`config.mk`:
```
export PLATFORM = ihp-sg13g2
export DESIGN_NAME = icblbc_cand_scan_flat
export DESIGN_NICKNAME = d
export VERILOG_FILES = /design/src/rtl/icblbc_pkg.sv /design/src/rtl/icblbc_cand_scan_if.sv /design/src/rtl/icblbc_hd_pipe.sv /design/src/rtl/icblbc_cand_scan.sv /design/src/flat_wrapper.sv
export SDC_FILE = /design/constraint.sdc
export NUM_CORES = 1
export LEC_CHECK = 0
export BUFFER_PORTS_ARGS = -buffer_cell sg13g2_buf_1
export CAP_MARGIN = 20
export CORE_MARGIN = 18
export CORE_UTILIZATION = 43
export CTS_CLUSTER_SIZE = 4
export DETAILED_ROUTE_END_ITERATION = 10
export MAX_ROUTING_LAYER = Metal4
export PLACE_DENSITY = 0.65
export REMOVE_ABC_BUFFERS = 1
export SYNTH_ARGS = -nofsm -noshare
export SYNTH_HDL_FRONTEND = slang
export SYNTH_SLANG_ARGS = --single-unit
```
`constraint.sdc`:
```
create_clock -name clock -period 2.9 [get_ports clock]
set_input_delay 0.58 -clock clock [delete_from_list [all_inputs] [get_ports clock]]
set_output_delay 0.58 -clock clock [all_outputs]
set_load 0.01 [all_outputs]
```
`src/rtl/icblbc_pkg.sv`:
```
// Shared types and constants for the ICBLBC candidate scanner.
package icblbc_pkg;

  typedef enum logic [1:0] {
    ST_IDLE  = 2'd0,
    ST_SCAN  = 2'd1,
    ST_DRAIN = 2'd2,
    ST_DONE  = 2'd3
  } state_t;

  localparam int PIPE_DEPTH = 3;
  // The drain must cover every code still in flight after the last issue.
  localparam int DRAIN_LEN  = PIPE_DEPTH;

  function automatic logic [4:0] popcount16(input logic [15:0] v);
    logic [4:0] s;
    s = '0;
    for (int i = 0; i < 16; i++) s = s + {4'd0, v[i]};
    return s;
  endfunction

endpackage

```
`src/rtl/icblbc_cand_scan_if.sv`:
```
// Control, status and RAM write-port bundle of the candidate scanner.
interface icblbc_cand_scan_if #(
  parameter int WIDTH  = 8,
  parameter int DIST_W = $clog2(WIDTH + 1),
  parameter int CNT_W  = WIDTH + 1
);
  localparam int N_W = $clog2(WIDTH + 1);

  logic              start;
  logic              abort;
  logic [WIDTH-1:0]  start_code;
  logic [N_W-1:0]    n;
  logic [DIST_W-1:0] min_hd;
  logic [DIST_W-1:0] min_iso;
  logic              busy;
  logic              done;
  logic              cand_we;
  logic [WIDTH-1:0]  cand_addr;
  logic [WIDTH-1:0]  cand_data;
  logic              iso_we;
  logic [WIDTH-1:0]  iso_addr;
  logic [WIDTH-1:0]  iso_data;
  logic [CNT_W-1:0]  cand_count;
  logic [CNT_W-1:0]  iso_count;

  modport master (
    output start, abort, start_code, n, min_hd, min_iso,
    input  busy, done, cand_we, cand_addr, cand_data,
           iso_we, iso_addr, iso_data, cand_count, iso_count
  );

  modport slave (
    input  start, abort, start_code, n, min_hd, min_iso,
    output busy, done, cand_we, cand_addr, cand_data,
           iso_we, iso_addr, iso_data, cand_count, iso_count
  );
endinterface

```
`src/rtl/icblbc_hd_pipe.sv`:
```
// Two-stage registered XOR-and-popcount with valid/code sideband.
module icblbc_hd_pipe
  import icblbc_pkg::*;
#(
  parameter int WIDTH  = 8,
  parameter int DIST_W = $clog2(WIDTH + 1)
) (
  input  logic              clock,
  input  logic              reset_n,
  input  logic              flush,
  input  logic              in_valid,
  input  logic [WIDTH-1:0]  in_code,
  input  logic [WIDTH-1:0]  ref_code,
  input  logic [WIDTH-1:0]  mask,
  output logic              out_valid,
  output logic [WIDTH-1:0]  out_code,
  output logic [DIST_W-1:0] out_dist
);

  logic             s1_valid;
  logic [WIDTH-1:0] s1_code;
  logic [WIDTH-1:0] s1_diff;

  always_ff @(posedge clock or negedge reset_n) begin
    if (!reset_n) begin
      s1_valid  <= 1'b0;
      s1_code   <= '0;
      s1_diff   <= '0;
      out_valid <= 1'b0;
      out_code  <= '0;
      out_dist  <= '0;
    end else begin
      s1_valid  <= in_valid & ~flush;
      s1_code   <= in_code;
      s1_diff   <= (in_code ^ ref_code) & mask;
      out_valid <= s1_valid & ~flush;
      out_code  <= s1_code;
      out_dist  <= DIST_W'(popcount16(16'(s1_diff)));
    end
  end

endmodule

```
`src/rtl/icblbc_cand_scan.sv`:
```
// Candidate scanner: sweeps 0..2^n-1, streams codes far enough from start_code
// into the candidate RAM and (with ICBLBC_ISO_LIST_EN) the isolation RAM.
//
// state | meaning
// IDLE  | waiting for start
// SCAN  | issuing one code per cycle
// DRAIN | letting the distance pipeline empty
// DONE  | one-cycle completion pulse
module icblbc_cand_scan
  import icblbc_pkg::*;
#(
  parameter int WIDTH  = 8,
  parameter int DIST_W = $clog2(WIDTH + 1),
  parameter int CNT_W  = WIDTH + 1
) (
  input  logic              clock,
  input  logic              reset_n,
  icblbc_cand_scan_if.slave bus
);

  localparam int N_W = $clog2(WIDTH + 1);

  state_t            state, state_nx;
  logic [WIDTH-1:0]  code, start_q, mask_q, mask_new;
  logic [DIST_W-1:0] min_hd_q;
  logic [1:0]        drain_cnt;
  logic [N_W-1:0]    n_cl;
  logic              accept, last_code, issue, flush, busy_o, done_o;

  logic              p_valid;
  logic [WIDTH-1:0]  p_code;
  logic [DIST_W-1:0] p_dist;

  logic              cand_we_q;
  logic [WIDTH-1:0]  cand_addr_q, cand_data_q;
  logic [CNT_W-1:0]  cand_count_q;
  logic              cand_hit;

  assign n_cl      = (bus.n > N_W'(WIDTH)) ? N_W'(WIDTH) : bus.n;
  assign accept    = (state == ST_IDLE) && bus.start;
  assign last_code = (code == mask_q);

  always_comb begin
    mask_new = '0;
    for (int i = 0; i < WIDTH; i++) mask_new[i] = (i < int'(n_cl));
  end

  always_ff @(posedge clock or negedge reset_n) begin
    if (!reset_n) state <= ST_IDLE;
    else          state <= state_nx;
  end

  always_comb begin
    state_nx = state;
    case (state)
      ST_IDLE:  if (bus.start) state_nx = ST_SCAN;
      ST_SCAN:  if (bus.abort) state_nx = ST_IDLE;
                else if (last_code) state_nx = ST_DRAIN;
      ST_DRAIN: if (bus.abort) state_nx = ST_IDLE;
                else if (drain_cnt == 2'd0) state_nx = ST_DONE;
      ST_DONE:  state_nx = ST_IDLE;
      default:  state_nx = ST_IDLE;
    endcase
  end

  always_comb begin
    busy_o = 1'b0;
    done_o = 1'b0;
    issue  = 1'b0;
    flush  = 1'b0;
    case (state)
      ST_SCAN:  begin busy_o = 1'b1; issue = 1'b1; flush = bus.abort; end
      ST_DRAIN: begin busy_o = 1'b1; flush = bus.abort; end
      ST_DONE:  done_o = 1'b1;
      default:  ;
    endcase
  end

  always_ff @(posedge clock or negedge reset_n) begin
    if (!reset_n) begin
      code      <= '0;
      start_q   <= '0;
      mask_q    <= '0;
      min_hd_q  <= '0;
      drain_cnt <= '0;
    end else begin
      if (accept) begin
        code     <= '0;
        start_q  <= bus.start_code;
        mask_q   <= mask_new;
        min_hd_q <= bus.min_hd;
      end else if (state == ST_SCAN && !last_code) begin
        code <= code + WIDTH'(1);
      end
      // Down-counter reloaded throughout SCAN, so it is full on DRAIN entry.
      if (state == ST_SCAN)
        drain_cnt <= 2'(DRAIN_LEN - 1);
      else if (state == ST_DRAIN && drain_cnt != 2'd0)
        drain_cnt <= drain_cnt - 2'd1;
    end
  end

  icblbc_hd_pipe #(.WIDTH(WIDTH), .DIST_W(DIST_W)) u_hd_pipe (
    .clock    (clock),
    .reset_n  (reset_n),
    .flush    (flush),
    .in_valid (issue),
    .in_code  (code),
    .ref_code (start_q),
    .mask     (mask_q),
    .out_valid(p_valid),
    .out_code (p_code),
    .out_dist (p_dist)
  );

  assign cand_hit = p_valid && (p_dist >= min_hd_q);

  always_ff @(posedge clock or negedge reset_n) begin
    if (!reset_n) begin
      cand_we_q    <= 1'b0;
      cand_addr_q  <= '0;
      cand_data_q  <= '0;
      cand_count_q <= '0;
    end else if (accept) begin
      cand_we_q    <= 1'b0;
      cand_addr_q  <= '0;
      cand_count_q <= '0;
    end else if (flush) begin
      cand_we_q <= 1'b0;
    end else begin
      cand_we_q <= cand_hit;
      if (cand_hit) begin
        cand_addr_q  <= cand_count_q[WIDTH-1:0];
        cand_data_q  <= p_code;
        cand_count_q <= cand_count_q + CNT_W'(1);
      end
    end
  end

  assign bus.busy       = busy_o;
  assign bus.done       = done_o;
  assign bus.cand_we    = cand_we_q;
  assign bus.cand_addr  = cand_addr_q;
  assign bus.cand_data  = cand_data_q;
  assign bus.cand_count = cand_count_q;

`ifdef ICBLBC_ISO_LIST_EN
  logic [DIST_W-1:0] min_iso_q;
  logic              iso_we_q, iso_hit;
  logic [WIDTH-1:0]  iso_addr_q, iso_data_q;
  logic [CNT_W-1:0]  iso_count_q;

  assign iso_hit = p_valid && (p_dist >= min_iso_q);

  always_ff @(posedge clock or negedge reset_n) begin
    if (!reset_n) begin
      min_iso_q   <= '0;
      iso_we_q    <= 1'b0;
      iso_addr_q  <= '0;
      iso_data_q  <= '0;
      iso_count_q <= '0;
    end else if (accept) begin
      min_iso_q   <= bus.min_iso;
      iso_we_q    <= 1'b0;
      iso_addr_q  <= '0;
      iso_count_q <= '0;
    end else if (flush) begin
      iso_we_q <= 1'b0;
    end else begin
      iso_we_q <= iso_hit;
      if (iso_hit) begin
        iso_addr_q  <= iso_count_q[WIDTH-1:0];
        iso_data_q  <= p_code;
        iso_count_q <= iso_count_q + CNT_W'(1);
      end
    end
  end

  assign bus.iso_we    = iso_we_q;
  assign bus.iso_addr  = iso_addr_q;
  assign bus.iso_data  = iso_data_q;
  assign bus.iso_count = iso_count_q;
`else
  logic unused_iso;
  assign unused_iso    = ^bus.min_iso;
  assign bus.iso_we    = 1'b0;
  assign bus.iso_addr  = '0;
  assign bus.iso_data  = '0;
  assign bus.iso_count = '0;
`endif

endmodule

```
`src/flat_wrapper.sv`:
```
// flat-port wrapper written by rule: the top's interface ports become plain ports
module icblbc_cand_scan_flat import icblbc_pkg::*;
#(
  parameter int WIDTH  = 8,
  parameter int DIST_W = $clog2(WIDTH + 1),
  parameter int CNT_W  = WIDTH + 1
)
  (clock, reset_n, bus_start, bus_abort, bus_start_code, bus_n, bus_min_hd, bus_min_iso, bus_busy, bus_done, bus_cand_we, bus_cand_addr, bus_cand_data, bus_iso_we, bus_iso_addr, bus_iso_data, bus_cand_count, bus_iso_count);
  icblbc_cand_scan_if #(.WIDTH(WIDTH), .DIST_W(DIST_W), .CNT_W(CNT_W)) bus_i ();
  input  logic clock;
  input  logic reset_n;
  input wire logic [$bits(bus_i.start)-1:0] bus_start;
  input wire logic [$bits(bus_i.abort)-1:0] bus_abort;
  input wire logic [$bits(bus_i.start_code)-1:0] bus_start_code;
  input wire logic [$bits(bus_i.n)-1:0] bus_n;
  input wire logic [$bits(bus_i.min_hd)-1:0] bus_min_hd;
  input wire logic [$bits(bus_i.min_iso)-1:0] bus_min_iso;
  output wire logic [$bits(bus_i.busy)-1:0] bus_busy;
  output wire logic [$bits(bus_i.done)-1:0] bus_done;
  output wire logic [$bits(bus_i.cand_we)-1:0] bus_cand_we;
  output wire logic [$bits(bus_i.cand_addr)-1:0] bus_cand_addr;
  output wire logic [$bits(bus_i.cand_data)-1:0] bus_cand_data;
  output wire logic [$bits(bus_i.iso_we)-1:0] bus_iso_we;
  output wire logic [$bits(bus_i.iso_addr)-1:0] bus_iso_addr;
  output wire logic [$bits(bus_i.iso_data)-1:0] bus_iso_data;
  output wire logic [$bits(bus_i.cand_count)-1:0] bus_cand_count;
  output wire logic [$bits(bus_i.iso_count)-1:0] bus_iso_count;
  assign bus_i.start = bus_start;
  assign bus_i.abort = bus_abort;
  assign bus_i.start_code = bus_start_code;
  assign bus_i.n = bus_n;
  assign bus_i.min_hd = bus_min_hd;
  assign bus_i.min_iso = bus_min_iso;
  assign bus_busy = bus_i.busy;
  assign bus_done = bus_i.done;
  assign bus_cand_we = bus_i.cand_we;
  assign bus_cand_addr = bus_i.cand_addr;
  assign bus_cand_data = bus_i.cand_data;
  assign bus_iso_we = bus_i.iso_we;
  assign bus_iso_addr = bus_i.iso_addr;
  assign bus_iso_data = bus_i.iso_data;
  assign bus_cand_count = bus_i.cand_count;
  assign bus_iso_count = bus_i.iso_count;
  icblbc_cand_scan #(.WIDTH(WIDTH), .DIST_W(DIST_W), .CNT_W(CNT_W)) u_core (.clock(clock), .reset_n(reset_n), .bus(bus_i));
endmodule
```
`ihp-sg13g2_excerpts/config.mk`:
```
# Excerpt of ihp-sg13g2/config.mk
# The design's config.mk overrides what is set with ?=.
export DONT_USE_CELLS += \
sg13g2_lgcp_1 \
sg13g2_sighold \
sg13g2_slgcp_1 \
sg13g2_dfrbp_2
export MIN_ROUTING_LAYER    ?= Metal2
export MAX_ROUTING_LAYER    ?= Metal5
```
`ihp-sg13g2_excerpts/tech.lef`:
```
# Excerpt of ihp-sg13g2/lef/sg13g2_tech.lef
LAYER Metal2
  TYPE ROUTING ;
  DIRECTION VERTICAL ;
  PITCH 0.48 ;
  WIDTH 0.20 ;
END Metal2
LAYER Metal3
  TYPE ROUTING ;
  DIRECTION HORIZONTAL ;
  PITCH 0.42 ;
  WIDTH 0.20 ;
END Metal3
LAYER Metal4
  TYPE ROUTING ;
  DIRECTION VERTICAL ;
  PITCH 0.48 ;
  WIDTH 0.20 ;
END Metal4
LAYER Metal5
  TYPE ROUTING ;
  DIRECTION HORIZONTAL ;
  PITCH 0.42 ;
  WIDTH 0.20 ;
END Metal5
# Excerpt of ihp-sg13g2/lef/sg13g2_stdcell.lef
SITE CoreSite
  CLASS CORE ;
  SIZE 0.48 BY 3.78 ;
END CoreSite
```
`ihp-sg13g2_excerpts/setRC.tcl`:
```
# Excerpt of ihp-sg13g2/setRC.tcl
# kohm/um and pF/um, for estimates until the routed wires are extracted.
set_layer_rc -layer Metal2 -resistance 2.53519E-03 -capacitance 1.69121E-04
set_layer_rc -layer Metal3 -resistance 1.54329E-03 -capacitance 1.82832E-04
set_layer_rc -layer Metal4 -resistance 6.31424E-04 -capacitance 1.66454E-04
set_layer_rc -layer Metal5 -resistance 6.84051E-04 -capacitance 8.57431E-05
set_wire_rc -signal -resistance 2.07259E-03 -capacitance 1.73072E-04
set_wire_rc -clock -resistance 2.48603E-03 -capacitance 1.44812E-04
```
`ihp-sg13g2_excerpts/cells.lib`:
```
/* Parts of the Liberty data used for synthesis and timing (excerpt, values as in the source).
   Cells: for some kinds of gate, the type with the most total area after synthesis of run 1. It
   also covers part of the worst setup path after layout of run 1. Delay tables are given for some
   arcs of that path, cut to the rows and columns near its slews and loads. Of an arc's conditions,
   only those that set its delay on the path are kept. Other cells, attributes and tables are
   omitted. */
/* ihp-sg13g2/lib/sg13g2_stdcell_typ_1p20V_25C.lib */
library (sg13g2_stdcell_typ_1p20V_25C) {
  delay_model : table_lookup;
  capacitive_load_unit (1,pf);
  leakage_power_unit : "1pW";
  time_unit : "1ns";
  voltage_unit : "1V";
  nom_temperature : 25;
  nom_voltage : 1.2;
  operating_conditions (sg13g2_stdcell_typ_1p20V_25C) {
    process : 1;
    temperature : 25;
    voltage : 1.2;
  }
  lu_table_template (TIMING_DELAY_7x7ds1) {
    variable_1 : input_net_transition;
    variable_2 : total_output_net_capacitance;
  }
  cell (sg13g2_a22oi_1) {
    area : 10.8486;
    pin (Y) {
      direction : "output";
      function : "!((A1*A2)+(B1*B2))";
      timing () {
        related_pin : "A2";
        timing_sense : negative_unate;
        timing_type : combinational;
        when : "(A1 * B1)";
        cell_rise (TIMING_DELAY_7x7ds1) {
          index_1 ("0.0186, 0.0966");
          index_2 ("0.001, 0.0234");
          values ( \
            "0.0613914, 0.19217", \
            "0.0914372, 0.225951" \
          );
        }
      }
    }
    pin (A1) {
      direction : "input";
      capacitance : 0.00310361;
      rise_capacitance : 0.00308057;
      fall_capacitance : 0.00312665;
    }
    pin (A2) {
      direction : "input";
      capacitance : 0.00309569;
      rise_capacitance : 0.00314706;
      fall_capacitance : 0.00304433;
    }
    pin (B1) {
      direction : "input";
      capacitance : 0.00303787;
      rise_capacitance : 0.00317505;
      fall_capacitance : 0.0029007;
    }
    pin (B2) {
      direction : "input";
      capacitance : 0.00301539;
      rise_capacitance : 0.00307879;
      fall_capacitance : 0.002952;
    }
  }
  cell (sg13g2_buf_1) {
    area : 7.2576;
    cell_leakage_power : 110.317;
    pin (X) {
      direction : "output";
      function : "A";
      timing () {
        related_pin : "A";
        timing_sense : positive_unate;
        timing_type : combinational;
        cell_fall (TIMING_DELAY_7x7ds1) {
          index_1 ("0.0186, 0.0966");
          index_2 ("0.039, 0.0648");
          values ( \
            "0.142774, 0.200168", \
            "0.177085, 0.234525" \
          );
        }
      }
    }
    pin (A) {
      direction : "input";
      capacitance : 0.00226339;
      rise_capacitance : 0.00229273;
      fall_capacitance : 0.00223405;
    }
  }
  cell (sg13g2_dfrbpq_1) {
    area : 48.9888;
    cell_leakage_power : 510.516;
    pin (Q) {
      direction : "output";
      function : "IQ";
      timing () {
        related_pin : "CLK";
        timing_sense : non_unate;
        timing_type : rising_edge;
        cell_fall (TIMING_DELAY_7x7ds1) {
          index_1 ("0.0186, 0.0966");
          index_2 ("0.001, 0.0234");
          values ( \
            "0.154285, 0.209118", \
            "0.191894, 0.246853" \
          );
        }
      }
    }
    pin (CLK) {
      direction : "input";
      capacitance : 0.00276968;
      rise_capacitance : 0.00296935;
      fall_capacitance : 0.00253673;
    }
    pin (D) {
      direction : "input";
      capacitance : 0.00141962;
      rise_capacitance : 0.00140953;
      fall_capacitance : 0.00142972;
    }
    pin (RESET_B) {
      direction : "input";
      capacitance : 0.00508666;
      rise_capacitance : 0.00509659;
      fall_capacitance : 0.00507838;
    }
    ff (IQ,IQN) {
      clear : "RESET_B'";
      clocked_on : "CLK";
      next_state : "D";
    }
  }
  cell (sg13g2_mux2_1) {
    area : 18.144;
    cell_leakage_power : 246.339;
    pin (X) {
      direction : "output";
      function : "(!S*A0)+(S*A1)";
    }
    pin (A0) {
      direction : "input";
      capacitance : 0.00278055;
      rise_capacitance : 0.00282301;
      fall_capacitance : 0.00273808;
    }
    pin (A1) {
      direction : "input";
      capacitance : 0.00288461;
      rise_capacitance : 0.0029269;
      fall_capacitance : 0.00284232;
    }
    pin (S) {
      direction : "input";
      capacitance : 0.00505031;
      rise_capacitance : 0.00509659;
      fall_capacitance : 0.00500403;
    }
  }
  cell (sg13g2_nand2_2) {
    area : 10.8864;
    pin (Y) {
      direction : "output";
      function : "!(A*B)";
      timing () {
        related_pin : "A";
        timing_sense : negative_unate;
        timing_type : combinational;
        cell_fall (TIMING_DELAY_7x7ds1) {
          index_1 ("0.174, 0.3294, 0.6408, 1.263");
          index_2 ("0.001, 0.0468, 0.078");
          values ( \
            "0.0604594, 0.205843, 0.277278", \
            "0.0763355, 0.262417, 0.345925", \
            "0.099341, 0.346731, 0.452737", \
            "0.131764, 0.467953, 0.607116" \
          );
        }
      }
    }
    pin (A) {
      direction : "input";
      capacitance : 0.00559162;
      rise_capacitance : 0.00568422;
      fall_capacitance : 0.00549903;
    }
    pin (B) {
      direction : "input";
      capacitance : 0.00571313;
      rise_capacitance : 0.00595231;
      fall_capacitance : 0.00547395;
    }
  }
  cell (sg13g2_nor2b_1) {
    area : 9.072;
    pin (Y) {
      direction : "output";
      function : "!(A+!B_N)";
      timing () {
        related_pin : "B_N";
        timing_sense : positive_unate;
        timing_type : combinational;
        cell_fall (TIMING_DELAY_7x7ds1) {
          index_1 ("0.0186, 0.0966, 0.174");
          index_2 ("0.001, 0.0234");
          values ( \
            "0.0589287, 0.112919", \
            "0.0923238, 0.147495", \
            "0.113054, 0.169206" \
          );
        }
      }
    }
    pin (A) {
      direction : "input";
      capacitance : 0.00292348;
      rise_capacitance : 0.00299738;
      fall_capacitance : 0.00284958;
    }
    pin (B_N) {
      direction : "input";
      capacitance : 0.00226593;
      rise_capacitance : 0.00229613;
      fall_capacitance : 0.00223574;
    }
  }
  cell (sg13g2_or2_1) {
    area : 9.072;
    pin (X) {
      direction : "output";
      function : "(A+B)";
      timing () {
        related_pin : "B";
        timing_sense : positive_unate;
        timing_type : combinational;
        cell_fall (TIMING_DELAY_7x7ds1) {
          index_1 ("0.0966, 0.174, 0.3294");
          index_2 ("0.001, 0.0234");
          values ( \
            "0.117977, 0.183621", \
            "0.140645, 0.207804", \
            "0.173712, 0.24389" \
          );
        }
      }
    }
    pin (A) {
      direction : "input";
      capacitance : 0.00246875;
      rise_capacitance : 0.0024593;
      fall_capacitance : 0.00247819;
    }
    pin (B) {
      direction : "input";
      capacitance : 0.00229712;
      rise_capacitance : 0.00234896;
      fall_capacitance : 0.00224527;
    }
  }
  cell (sg13g2_xor2_1) {
    area : 14.5152;
    cell_leakage_power : 184.817;
    pin (X) {
      direction : "output";
      function : "(A^B)";
    }
    pin (A) {
      direction : "input";
      capacitance : 0.00574527;
      rise_capacitance : 0.00581365;
      fall_capacitance : 0.00567688;
    }
    pin (B) {
      direction : "input";
      capacitance : 0.00513561;
      rise_capacitance : 0.00521677;
      fall_capacitance : 0.00505445;
    }
  }
}
```
======== Word-level counts from Yosys, hierarchy flattened ========
Index checks and enable logic that the tools add are counted.
operators by class
  equal/unequal tests ..................... 8
  multiplexer cells ....................... 23
  reduce and logical (&&, ||, !) cells .... 15
  $lt $le $gt $ge ......................... 10
  bitwise gates (word level) .............. 6
  $add $sub $neg .......................... 10
operators with widths
  cell                                                       count
  2-to-1 mux 8 bit                                           5
  2-to-1 mux 9 bit                                           3
  adder 4 x 1 -> 4 bit                                       4
  less-than comparator 3 x 4 -> 1 bit, first input constant  4
  2-to-1 mux 2 bit                                           7
  adder 9 x 1 -> 9 bit, second input constant                1
  adder 8 x 1 -> 8 bit, second input constant                1
  bitwise AND 8 bit                                          1
  == test 8 bit                                              1
  less-than comparator 1 x 4 -> 1 bit, first input constant  2
  less-than comparator 2 x 4 -> 1 bit, first input constant  2
  case mux 2 bit (4 select lines)                            1
  nonzero test 2 bit                                         4
  XOR 8 bit                                                  1
  2-to-1 mux 1 bit                                           6
  != test 3 x 2 -> 1 bit, second input constant              2
  AND reduction 3 bit                                        2
  adder 3 x 1 -> 4 bit                                       1
  == test 2 bit, second input constant                       2
  greater-or-equal comparator 4 bit                          1
  greater-than comparator 4 bit, second input constant       1
  logical AND 1 bit                                          4
  zero test 2 bit                                            2
  2-to-1 mux 4 bit                                           1
  11 further kinds                                           13
storage, ports and cells
  word-level logic and storage cells ...... 88
  flip-flop bits (word level) ............. 88
  output and inout bits ................... 54
  input bits .............................. 24

======== Longest topological paths before layout ========
Gate-level depths: netlist of run 1.
  depth in word-level cells ............... 7
  gate-level depth with buffers ........... 9

======== Modules after synthesis ========
A second synthesis of run 1 with hierarchy kept.
second synthesis, totals
  cells, all modules ...................... 395
  area total of the unflattened synthesis .. 7,500.6 µm²
by module, submodules not included
  module            instances  area an instance (µm²)  sequential area each (µm²)  cells an instance
  icblbc_cand_scan  1          5,196.4                 2,841.4                     285
  icblbc_hd_pipe    1          2,304.2                 1,469.7                     110

======== Worst setup path before layout of run 1 ========
No wires, ideal clock.
  path kind ............................... input port to flip-flop
  from .................................... input bus_start
  to ...................................... register u_core.min_hd_q[2]
  cell stages on the path ................. 5
  buffers on the path ..................... 2
  path slack .............................. 1,468 ps
  library setup time ...................... 122 ps
  arrival ................................. 1,310 ps
  cells stage by stage .................... nor2b_1 -> nor2b_1 -> buf_1 -> buf_1 -> mux2_1
on the way
  word-level cells in the longest chain between the ends .. 1
ends and longest elaborated chain
  item                  line                    source
  from (decl)           flat_wrapper.sv:12      input wire logic [$bits(bus_i.start)-1:0] bus_start;
  logical AND 1 bit     icblbc_cand_scan.sv:40  assign accept = (state == ST_IDLE) && bus.start;
  to (signal assigned)  icblbc_cand_scan.sv:91  min_hd_q <= bus.min_hd;
  to (decl)             icblbc_cand_scan.sv:25  logic [DIST_W-1:0] min_hd_q;
No other way between the ends.
A chain may end at the register's enable or synchronous reset.

======== Final worst setup path of run 1 ========
  from .................................... register u_core.min_hd_q[1]
  to ...................................... register u_core.cand_data_q[6], in the netlist u_core.bus.cand_data[6]
on the way
  word-level cells in the longest chain between the ends .. 3
ends and longest elaborated chain
  item                               line                     source
  greater-or-equal comparator 4 bit  icblbc_cand_scan.sv:116  assign cand_hit = p_valid && (p_dist >= min_hd_q);
  logical AND 1 bit                  icblbc_cand_scan.sv:116
  AND reduction 3 bit (no line)      --
  to (signal assigned)               icblbc_cand_scan.sv:134  cand_data_q <= p_code;
  to (decl)                          icblbc_cand_scan.sv:35   logic [WIDTH-1:0] cand_addr_q, cand_data_q;
No other way between the ends.

======== Cells and area after synthesis of run 1, for the excerpt's cell types ========
cells by type
  cell                           count  area of all instances (µm²)
  dfrbpq_1                       88     4,311.0
  xor2_1                         31     450.0
  mux2_1                         22     399.2
  buf_1                          37     268.5
  or2_1                          6      54.4
  nor2b_1                        5      45.4
  a22oi_1                        2      21.7
  nand2_2                        1      10.9
  types not in the excerpt (22)  188    1,729.1
  total                          380    7,290.2

======== Worst setup path after layout of run 1, arc by arc ========
Loads are pin plus wire capacitance. Wire resistance can move a delay away from a plain table lookup.
launch
  path kind ............................... flip-flop to flip-flop
  clock arrival at the launching flip-flop .. 0.3294 ns
arcs
  cell      timing arc  edges       input wire delay (ns)  slew at the input (ns)  fanout  load capacitance (pF)  arc delay (ns)  arrival at the output (ns)
  dfrbpq_1  CLK->Q      rise->fall  0.0000                 0.0330                  5       0.0193                 0.2058          0.5352
  nor2b_1   B_N->Y      fall->fall  0.0003                 0.0670                  1       0.0036                 0.0859          0.6214
  a22oi_1   A2->Y       fall->rise  0.0000                 0.0262                  1       0.0052                 0.0889          0.7103
  nand4_1   B->Y        rise->fall  0.0000                 0.0827                  1       0.0053                 0.1274          0.8378
  o21ai_1   A2->Y       fall->rise  0.0001                 0.0980                  7       0.0351                 0.3328          1.1706
  nand2_2   A->Y        rise->fall  0.0010                 0.3672                  6       0.0296                 0.1996          1.3712
  or2_1     B->X        fall->fall  0.0002                 0.1617                  2       0.0201                 0.1936          1.5650
  buf_1     A->X        fall->fall  0.0006                 0.0811                  8       0.0518                 0.1978          1.7634
  mux2_1    S->X        fall->rise  0.0009                 0.1647                  1       0.0054                 0.1808          1.9452
at the end point
  arrival ................................. 1.9452 ns
  required time ........................... 3.1136 ns
  path slack .............................. 1.1684 ns

==> impl_metrics.py, run 1 <==
metrics = {
    "yosys": {
        "syn_avg_cell_area_um2": 19.2,
        "synth_cell_type_count": 30,
        "ys_seq_area_share_pct": 59.1,
        "netlist_area_mm2": 0.00729,
        "yosysTopAreaCell": "dfrbpq_1",
        "ys_ff_latch": 88,
        "synth_area_leaders": "dfrbpq_1 59%, xor2_1 6.2%, mux2_1 5.5%, buf_1 3.7%, a21oi_1 3.4%",
        "synth_top_area_share_pct": 59.1,
        "ys_warn_count": 1,
        "syn_inst": 380,
    },
    "placed_design": {
        "place_ws_ps": 1040,
        "dp_cells": 441,
        "gp_congestion": 0.623,
        "port_buffers": 47,
        "dpl.hpwl_um": 8640,
    },
    "die": {
        "die_area_mm2": 0.0276,
        "nWellTaps": 0,
        "die_h_um": 166,
        "die_w_um": 166,
        "start_util_pct": 43.8,
        "io_pins": 78,
        "rows": 34,
        "core-area_mm2": 0.0167,
    },
    "drt": {
        "remaining_drc_errors": 0,
        "firstDrtPassIters": 6,
        "via_count": 2676,
        "wl_um": 11100,
        "first_iter_violations": 106,
        "postRouteAntennaNets": 0,
        "via_per_inst": 5.74,
        "wl_per_cell_um": 23.8,
    },
    "worst_setup_path": {
        "arrival_ps": 1950,
        "worstSetupStartpointType": "register",
        "cp-end-kind": "register",
        "setup.worst_path.start": "u_core.min_hd_q[1]",
        "worstPathMaxFanout": 8,
        "cp.required_ps": 3110,
        "crit_type": "reg -> reg",
        "reg2reg_from": "u_core.min_hd_q[1]",
    },
    "timing": {
        "rsz0062_at_grt": "false",
        "drv_fanout": 1,
        "worst_slew_pin_slew_ps": 367,
        "finClkSkew_ps": 4.75,
        "max_freq_ghz": 0.578,
        "slew_violations": 0,
        "slew_headroom_pct": 85.4,
        "finalHoldViolCount": 0,
        "final.setup.worst_slack_ps": 1170,
        "period_minus_slack_ps": 1730,
        "finalSetupTns_ps": 0,
        "period_share_pct": 59.7,
        "finalSetupViolations": 0,
    },
    "cts": {
        "post_cts_resized": 0,
        "clock_latency_ps": 330,
        "cts_setup_buffers": 0,
        "cts_hold_buf": 0,
        "root_buffer": "buf_4",
        "htree_levels": 4,
        "tritoncts": "done",
        "clkTransAtPathRegs_ps": 30,
        "clkSinkCount": 88,
        "cts_max_path_buffers": 2,
        "numCtsBuffers": 17,
    },
    "power_and_ir_drop": {
        "leakage_uw": 0.570,
        "powerDensity_mw_per_mm2": 405,
        "power.switching_uw": 696,
        "p_comb_share_pct": 16.7,
        "intPower_uw": 2600,
        "ir_worst_vdd_uv": 3240,
        "p_clk_share_pct": 22.0,
        "swShare_pct": 21.1,
        "seqPwrFrac_pct": 61.3,
        "finalPower_uw": 3300,
    },
    "final_layout": {
        "layout-drive-gt1-share_pct": 4.08,
        "layout_common_cells": "88 x dfrbpq_1, 80 x buf_1, 31 x xor2_1",
        "final_common_cell": "dfrbpq_1",
        "final_nets": 484,
        "fin_cells": 466,
        "diodes": 0,
        "area_growth_pct": 11.6,
    },
    "status": {
        "status": "finished with violations",
        "violations": "fanout limit",
    },
    "global_routing": {
        "gr-total-overflow": 0,
        "grt_pass1_wl_um": 18500,
        "grtUsageTotal_pct": 8.01,
        "grt_max_degree": 17,
        "first_global_vias": 2888,
        "antenna_found_initial": 0,
    },
    "hold_path": {
        "hold_start": "u_core.u_hd_pipe.s1_code[0]",
        "hold_path_class": "reg -> reg",
    },
    "job": {
        "maxCapViolations": 0,
    },
}
-- kinds of logic after synthesis --
family                    Yosys count  synth area share, %
and+or+nand+nor                   127                 15.3
other                               1               0.0996
AOI/OAI and AO/OA                  49                 6.30
buffers and inverters              51                 5.35
xor gates and xnor gates           42                 8.36
muxes                              22                 5.48
DFF                                88                 59.1
-- final timing paths --
| kind | endpoint | slack [ps] | cells past startpoint |
|---|---|---|---|
| worst max-delay path | u_core.bus.cand_data[6] | 1170 | 8 |
| worst min-delay path | u_core.u_hd_pipe.out_code[0] | 190 | 0 |
| worst max register to register | u_core.bus.cand_data[6] | 1170 | 8 |
| worst min register to register | u_core.u_hd_pipe.out_code[0] | 190 | 0 |
| max in group asynchronous | u_core.u_hd_pipe.s1_code[6] | 1650 | 4 |
| min in group asynchronous | u_core.min_hd_q[3] | 530 | 1 |
-- cell usage after synthesis (all sizes together) --
library cell / n
a21oi: 27
and4: 1
a22oi: 2
mux2: 22
or2: 6
nand4: 9
and3: 4
or3: 1
and2: 14
xnor2: 11
xor2: 31
nand3b: 1
dfrbpq: 88
nor2: 29
nor2b: 6
buf: 44
nor3: 5
nor4: 2
nand2b: 8
nand2: 22
inv: 7
tielo: 1
a21o: 3
o21ai: 17
nand3: 19
-- worst max-delay path, stage by stage (launching register included) --
cell,delay (ps)
dfrbpq_1,210
nor2b_1,90
a22oi_1,90
nand4_1,130
o21ai_1,330
nand2_2,200
or2_1,190
buf_1,200
mux2_1,180
-- final cells by class --
cell class	instances	area (um2)
timing repair buffer	80	581
tie	26	189
clock inverter	8	43.5
fill	962	8520
sequential	88	4310
inverter	7	38.1
clock buffer	17	392
multi-input combinational	240	2580
-- per-layer routing --
metal   routed length (um)  global-route usage (%)
Metal2                6440                    15.7
Metal3                4460                    8.19
Metal4                 216                  0.0982
Metal5                   0                       -
-- registers in the layout, indices dropped and copies added (netlist names), 8 cells and up --
| signal | count |
|---|---|
| u_core.bus.cand_count | 9 |
| u_core.bus.cand_data | 8 |
| u_core.code | 8 |
| u_core.u_hd_pipe.s1_code | 8 |
| u_core.start_q | 8 |
| u_core.mask_q | 8 |
| u_core.bus.cand_addr | 8 |
| u_core.u_hd_pipe.s1_diff | 8 |
| u_core.u_hd_pipe.out_code | 8 |
-- power by group through the flow --
stage	clock, uW	combinational [uW]	sequential (uW)
2_1_floorplan	0	403	2030
3_3_place_gp	0	533	2030
3_5_place_dp	0	551	2040
4_1_cts	746	553	2020
5_1_grt	788	621	2040
6_report	724	552	2020
-- through the flow --
step	cell area, um2	utilization (%)	hold WS (ps)
after floorplan	7120	-	184
after global placement	7700	46.2	185
after detailed placement	7700	46.2	186
after CTS	8140	48.8	196
after global routing	8140	48.8	198
final	8140	48.8	195
Note: power is estimated with default switching activity, not from simulation.
==> run 2, diff against run 1 <==
--- a/config.mk
+++ b/config.mk
@@ -5,6 +5,7 @@
 export SDC_FILE = /design/constraint.sdc
 export NUM_CORES = 1
 export LEC_CHECK = 0
+export ABC_AREA = 1
 export BUFFER_PORTS_ARGS = -buffer_cell sg13g2_buf_1
 export CAP_MARGIN = 20
 export CORE_MARGIN = 18
@@ -12,7 +13,7 @@
 export CTS_CLUSTER_SIZE = 4
 export DETAILED_ROUTE_END_ITERATION = 10
 export MAX_ROUTING_LAYER = Metal4
-export PLACE_DENSITY = 0.65
+export PLACE_DENSITY = 0.66
 export REMOVE_ABC_BUFFERS = 1
 export SYNTH_ARGS = -nofsm -noshare
 export SYNTH_HDL_FRONTEND = slang
==> constraint.sdc (replaced) <==
create_clock -name clock -period 1.6 [get_ports clock]
set_input_delay 0.32 -clock clock [delete_from_list [all_inputs] [get_ports clock]]
set_output_delay 0.32 -clock clock [all_outputs]
set_load 0.01 [all_outputs]
==> run 2 against run 1 <==
  * The flow still finishes with violations (fanout limit)
  * Design area is 2.3% lower
  * Total power up 110%
  * Global-route usage hardly changed
  * Die area fell by 3.5%
  * Critical path type unchanged
  * Critical endpoint is now u_core.bus.cand_addr[2]
  * Largest cell class unchanged
  * Largest power group unchanged
  * Highest routed layer unchanged
==> impl_metrics.py, run 2 <==
metrics = {
    "status": {
        "status": "finished with violations",
        "violations": "fanout limit",
    },
    "yosys": {
        "ys_warn_count": 1,
        "synth_cell_type_count": 27,
        "yosysTopAreaCell": "dfrbpq_1",
        "synthMuxAreaShare_pct": 4.17,
        "yosys-top-cells-count": "88 x dfrbpq_1, 52 x inv_1, 51 x nand2_1",
        "synth_comb_area_leader": "simple AND/OR/NAND/NOR gates",
        "synth_xor_area_share_pct": 2.71,
        "synth_top_area_share_pct": 61.9,
        "ys_seq_area_share_pct": 61.9,
        "syn_avg_cell_area_um2": 17.7,
        "syn_inst": 394,
        "synth_area_leaders": "dfrbpq_1 62%, nand2_1 5.3%, o21ai_1 4.3%, mux2_1 4.2%, inv_1 4.1%",
        "synth-simple-area-share_pct": 15.6,
        "synth_most_common_cell": "dfrbpq_1",
        "netlist_area_mm2": 0.00697,
        "synth_compound_area_share_pct": 7.73,
        "synth_flop_cell": "dfrbpq_1",
        "ys_ff_latch": 88,
    },
    "power_and_ir_drop": {
        "p_clk_share_pct": 19.2,
        "p_comb_share_pct": 21.0,
        "intPower_uw": 5250,
        "ir_worst_vdd_uv": 10500,
        "power.switching_uw": 1580,
        "powerDensity_mw_per_mm2": 859,
        "swShare_pct": 23.2,
        "leakage_uw": 0.521,
        "seqPwrFrac_pct": 59.8,
    },
    "drt": {
        "routed-wl-metal4_um": 164,
        "first_iter_violations": 146,
        "postRouteAntennaNets": 0,
        "wl_metal3_um": 4620,
        "wl_per_cell_um": 21.8,
        "wl_um": 10800,
        "wl_metal2_um": 5990,
        "remaining_drc_errors": 0,
        "via_per_inst": 5.31,
        "via_count": 2618,
        "firstDrtPassIters": 4,
    },
    "die": {
        "die_h_um": 163,
        "nWellTaps": 0,
        "die_area_mm2": 0.0267,
        "start_util_pct": 44.1,
        "rows": 33,
        "die_w_um": 163,
        "core-area_mm2": 0.0158,
        "io_pins": 78,
    },
    "final_layout": {
        "num-fill-cells": 935,
        "postLayoutCellArea_mm2": 0.00795,
        "largest_register_ff_count": 9,
        "layout-drive-gt1-share_pct": 6.49,
        "area_growth_pct": 14.1,
        "final_common_cell": "dfrbpq_1",
        "diodes": 0,
        "final_nets": 511,
        "final_util_pct": 50.3,
        "layout_common_cells": "88 x dfrbpq_1, 79 x buf_1, 60 x inv_1",
    },
    "placed_design": {
        "gp_congestion": 0.606,
        "port_buffers": 47,
        "dpl.hpwl_um": 8480,
        "place_area_mm2": 0.00751,
    },
    "global_routing": {
        "first_global_vias": 2720,
        "grtUsageTotal_pct": 8.00,
        "antenna_found_initial": 0,
        "grt_max_degree": 17,
        "grt_pass1_wl_um": 17200,
        "gr-total-overflow": 0,
    },
    "cts": {
        "clkTransAtPathRegs_ps": 30,
        "tritoncts": "done",
        "cts_hold_buf": 0,
        "root_buffer": "buf_4",
        "post_cts_resized": 0,
        "htree_levels": 4,
        "clock_latency_ps": 340,
        "clkSinkCount": 88,
        "numCtsBuffers": 17,
        "cts_setup_buffers": 0,
        "cts_max_path_buffers": 2,
    },
    "timing": {
        "finalSetupTns_ps": 0,
        "period_share_pct": 87.6,
        "drv_fanout": 1,
        "worst_slew_pin_slew_ps": 287,
        "period_minus_slack_ps": 1400,
        "holdWs_ps": 147,
        "finalSetupViolations": 0,
        "slew_headroom_pct": 88.6,
        "slew_violations": 0,
        "max_freq_ghz": 0.714,
        "rsz0062_at_grt": "false",
        "finClkSkew_ps": 3.98,
        "finalHoldViolCount": 0,
    },
    "worst_setup_path": {
        "arrival_ps": 1600,
        "worstSetupStartpointType": "register",
        "crit_type": "reg -> reg",
        "critPathMostFrequentCell": "nor2_1",
        "crit_buf_inv": 2,
        "worstPathMaxFanout": 7,
        "path_cells": "inv_1, nor2_1, nor2_1, nor2_1, nand2b_2, nand2_1, buf_1, o21ai_1",
        "cp-end-kind": "register",
        "slowest_delay_ps": 220,
        "cp_slowest_cell": "dfrbpq_1",
        "crit_family": "simple AND/OR/NAND/NOR gates",
        "cp.required_ps": 1800,
    },
    "job": {
        "maxCapViolations": 0,
    },
    "hold_path": {
        "hold_path_class": "in -> reg",
    },
}
-- run 2: changes by cell type in the layout (fill, tap and decap cells not counted), moves of 7 or more --
cell,delta
inv_1,+45
nand2_1,+30
xor2_1,-26
o21ai_1,+16
nor3_1,+12
and2_1,-11
a21oi_1,-10
nand3_1,-8
nand4_1,-7
-- run 2: worst paths after layout --
kind | slack [ps] | depth (start not counted) | endpoint | startpoint
min reg2reg | 190 | 0 | u_core.u_hd_pipe.out_code[1] | u_core.u_hd_pipe.s1_code[1]
max | 200 | 8 | u_core.bus.cand_addr[2] | u_core.state[0]
min in group asynchronous | 410 | 2 | u_core.u_hd_pipe.s1_diff[5] | reset_n
max reg2reg | 200 | 8 | u_core.bus.cand_addr[2] | u_core.state[0]
max in group asynchronous | 560 | 5 | u_core.u_hd_pipe.s1_code[1] | reset_n
min | 150 | 3 | u_core.start_q[0] | bus_start_code[0]
-- run 2: power groups by stage --
stage / clock [uW] / combinational, uW / sequential [uW]
6_report: 1310 / 1440 / 4080
5_1_grt: 1440 / 1630 / 4130
2_1_floorplan: 0 / 1070 / 4070
4_1_cts: 1350 / 1440 / 4090
3_5_place_dp: 0 / 1430 / 4120
3_3_place_gp: 0 / 1400 / 4110
-- run 2: area by class of cell --
class	count	area (um2)	area share [%]
sequential	88	4310	54.2
multi-input combinational	218	2110	26.6
timing repair buffer	82	606	7.62
clock buffer	17	392	4.93
inverter	54	298	3.74
tie	26	189	2.37
clock inverter	8	43.5	0.548
-- run 2: cell families (layout without fill, tap and decap cells) --
| logic type | count (synthesis) | count (layout) |
|---|---|---|
| xor+xnor | 13 | 13 |
| simple gates | 132 | 132 |
| flops | 88 | 88 |
| compound gates | 57 | 57 |
| buf+inv | 87 | 161 |
| mux | 16 | 16 |
| other cells | 1 | 26 |
-- run 2: through the flow --
step | setup slack (ps) | power [uW] | cells
after floorplan | -562 | 5140 | 386
after global placement | 187 | 5510 | 466
after detailed placement | 120 | 5550 | 468
after CTS | 92.5 | 6890 | 493
after global routing | 27.7 | 7210 | 493
final | 199 | 6830 | 493
-- run 2: metal layers --
layer	up-vias	track usage, %	share of wire, %
Metal5	-	-	0
Metal4	0	0	1.5
Metal3	33	8.86	43
Metal2	1109	14.9	56
Metal1	1476	-	-
-- run 2: worst register-to-register path, stage delays in order (launching register included) --
cell and delay [ps]:
dfrbpq_1 220, inv_1 60, nor2_1 140, nor2_1 110, nor2_1 110, nand2b_2 150, nand2_1 160, buf_1 180
o21ai_1 120
==> run 3, diff against run 2 <==
--- a/config.mk
+++ b/config.mk
@@ -14,6 +14,7 @@
 export DETAILED_ROUTE_END_ITERATION = 10
 export MAX_ROUTING_LAYER = Metal4
 export PLACE_DENSITY = 0.66
+export RECOVER_POWER = 25
 export REMOVE_ABC_BUFFERS = 1
 export SYNTH_ARGS = -nofsm -noshare
 export SYNTH_HDL_FRONTEND = slang
==> constraint.sdc (replaced) <==
create_clock -name clock -period 1.7 [get_ports clock]
set_input_delay 0.34 -clock clock [delete_from_list [all_inputs] [get_ports clock]]
set_output_delay 0.34 -clock clock [all_outputs]
set_load 0.01 [all_outputs]
==> run 3 against run 2 <==
  * The flow still finishes with violations (fanout limit)
  * Sequential cell count unchanged
  * Clock skew down 0.59 ps
  * Critical endpoint is now u_core.bus.cand_count[1]
  * First-iteration DRC count up 25%
  * Largest cell class unchanged
==> impl_metrics.py, run 3 (synthesized netlist as in run 2, its figures left out) <==
metrics = {
    "drt": {
        "via_per_inst": 5.36,
        "first_iter_violations": 182,
        "wl_um": 10400,
        "wl_per_cell_um": 21.3,
        "firstDrtPassIters": 4,
        "via_count": 2622,
        "remaining_drc_errors": 0,
        "postRouteAntennaNets": 0,
    },
    "hold_path": {
        "hold_path_class": "in -> reg",
        "hold_start": "bus_start_code[0]",
        "hold_end": "u_core.start_q[0]",
        "whs_path_depth": 3,
    },
    "worst_setup_path": {
        "slowest_delay_ps": 210,
        "cp.required_ps": 1900,
        "cp-end-kind": "register",
        "reg2reg_slack_ps": 280,
        "r2r_end": "u_core.bus.cand_count[1]",
        "crit_buf_inv": 3,
        "worstPathMaxFanout": 7,
        "worstSetupStartpointType": "register",
        "reg2reg_from": "u_core.state[0]",
        "critPathMostFrequentCell": "nor2_1",
        "crit_type": "reg -> reg",
        "path_cells": "inv_1, nor2_1, nor2_1, nor2_1, nand2b_1, nor2_1, buf_1, buf_1, nand3_1, o21ai_1",
        "arrival_ps": 1620,
        "crit_family": "simple AND/OR/NAND/NOR gates",
        "cp_slowest_cell": "dfrbpq_1",
        "reg2reg_depth": 10,
    },
    "timing": {
        "worst_slew_pin_slew_ps": 229,
        "slew_headroom_pct": 90.9,
        "max_freq_ghz": 0.704,
        "finalHoldViolCount": 0,
        "finalSetupViolations": 0,
        "finClkSkew_ps": 3.39,
        "finalSetupTns_ps": 0,
        "drv_fanout": 1,
        "slew_violations": 0,
        "holdWs_ps": 165,
        "period_minus_slack_ps": 1420,
        "rsz0062_at_grt": "false",
        "period_share_pct": 83.6,
    },
    "power_and_ir_drop": {
        "ir_worst_vdd_uv": 7310,
        "powerDensity_mw_per_mm2": 812,
        "leakage_uw": 0.529,
    },
    "final_layout": {
        "area_growth_pct": 13.4,
        "fin_cells": 489,
        "final_util_pct": 50.0,
        "num-fill-cells": 907,
        "layout_common_cells": "88 x dfrbpq_1, 78 x buf_1, 60 x inv_1",
        "final_common_cell": "dfrbpq_1",
        "layout-drive-gt1-share_pct": 5.52,
        "diodes": 0,
        "final_nets": 507,
        "postLayoutCellArea_mm2": 0.00790,
        "largest_register_ff_count": 9,
    },
    "die": {
        "die_w_um": 163,
        "die_area_mm2": 0.0267,
        "rows": 33,
        "core-area_mm2": 0.0158,
        "io_pins": 78,
        "nWellTaps": 0,
        "start_util_pct": 44.1,
        "die_h_um": 163,
    },
    "global_routing": {
        "grt_pass1_wl_um": 17100,
        "antenna_found_initial": 0,
        "grtUsageTotal_pct": 7.88,
        "grt_max_degree": 17,
        "first_global_vias": 2751,
        "gr-total-overflow": 0,
    },
    "placed_design": {
        "gp_congestion": 0.605,
        "dp_cells": 464,
        "port_buffers": 47,
        "dpl.hpwl_um": 8300,
        "place_area_mm2": 0.00747,
    },
    "cts": {
        "numCtsBuffers": 17,
        "root_buffer": "buf_4",
        "cts_setup_buffers": 0,
        "clock_latency_ps": 330,
        "clkTransAtPathRegs_ps": 40,
        "cts_hold_buf": 0,
        "htree_levels": 4,
        "post_cts_resized": 0,
        "tritoncts": "done",
        "cts_max_path_buffers": 2,
        "clkSinkCount": 88,
    },
    "job": {
        "maxCapViolations": 0,
    },
    "status": {
        "violations": "fanout limit",
        "status": "finished with violations",
    },
}
## run 3: tightest hold or removal path, cell delays in order
cell and delay, ps:
buf_1 50, nand2_1 40, o21ai_1 40
## run 3: worst max-delay path by stage
| stage | startpoint | end | slack, ps | cells after the start |
|---|---|---|---|---|
| after CTS | u_core.state[0] | u_core.bus.cand_count[1] | 290 | 10 |
| final | u_core.state[0] | u_core.bus.cand_count[1] | 280 | 10 |
| after detailed placement | bus_abort | u_core.bus.cand_count[1] | 300 | 9 |
| after floorplan | bus_start | u_core.bus.cand_data[0] | -480 | 4 |
| after global placement | bus_start | u_core.mask_q[2] | 340 | 8 |
| after global routing | u_core.state[0] | u_core.bus.cand_count[1] | 110 | 10 |
## run 3: where the power goes
group,total [uW],internal (uW),switching [uW]
registers,3850,3630,221
logic,1340,583,754
clock network,1230,723,507
## run 3: layout make-up
class | count | area (um2) | area share [%]
clock buffer | 17 | 392 | 4.96
clock inverter | 8 | 43.5 | 0.551
inverter | 54 | 298 | 3.77
multi-input combinational | 218 | 2100 | 26.6
sequential | 88 | 4310 | 54.6
tie | 26 | 189 | 2.39
timing repair buffer | 78 | 566 | 7.16
## run 3: layer usage
layer / global-route usage (%) / up-vias / wire length [um]
Metal5: - / - / 0
Metal4: 0.0514 / 0 / 177
Metal3: 8.63 / 28 / 4530
Metal2: 14.7 / 1125 / 5720
Metal1: - / 1469 / -
## run 3: stage by stage
stage,power [uW],worst slack (ps)
floorplan,4840,-482
CTS,6480,290
global placement,5180,336
finish,6410,279
global route,6790,109
detailed placement,5230,296
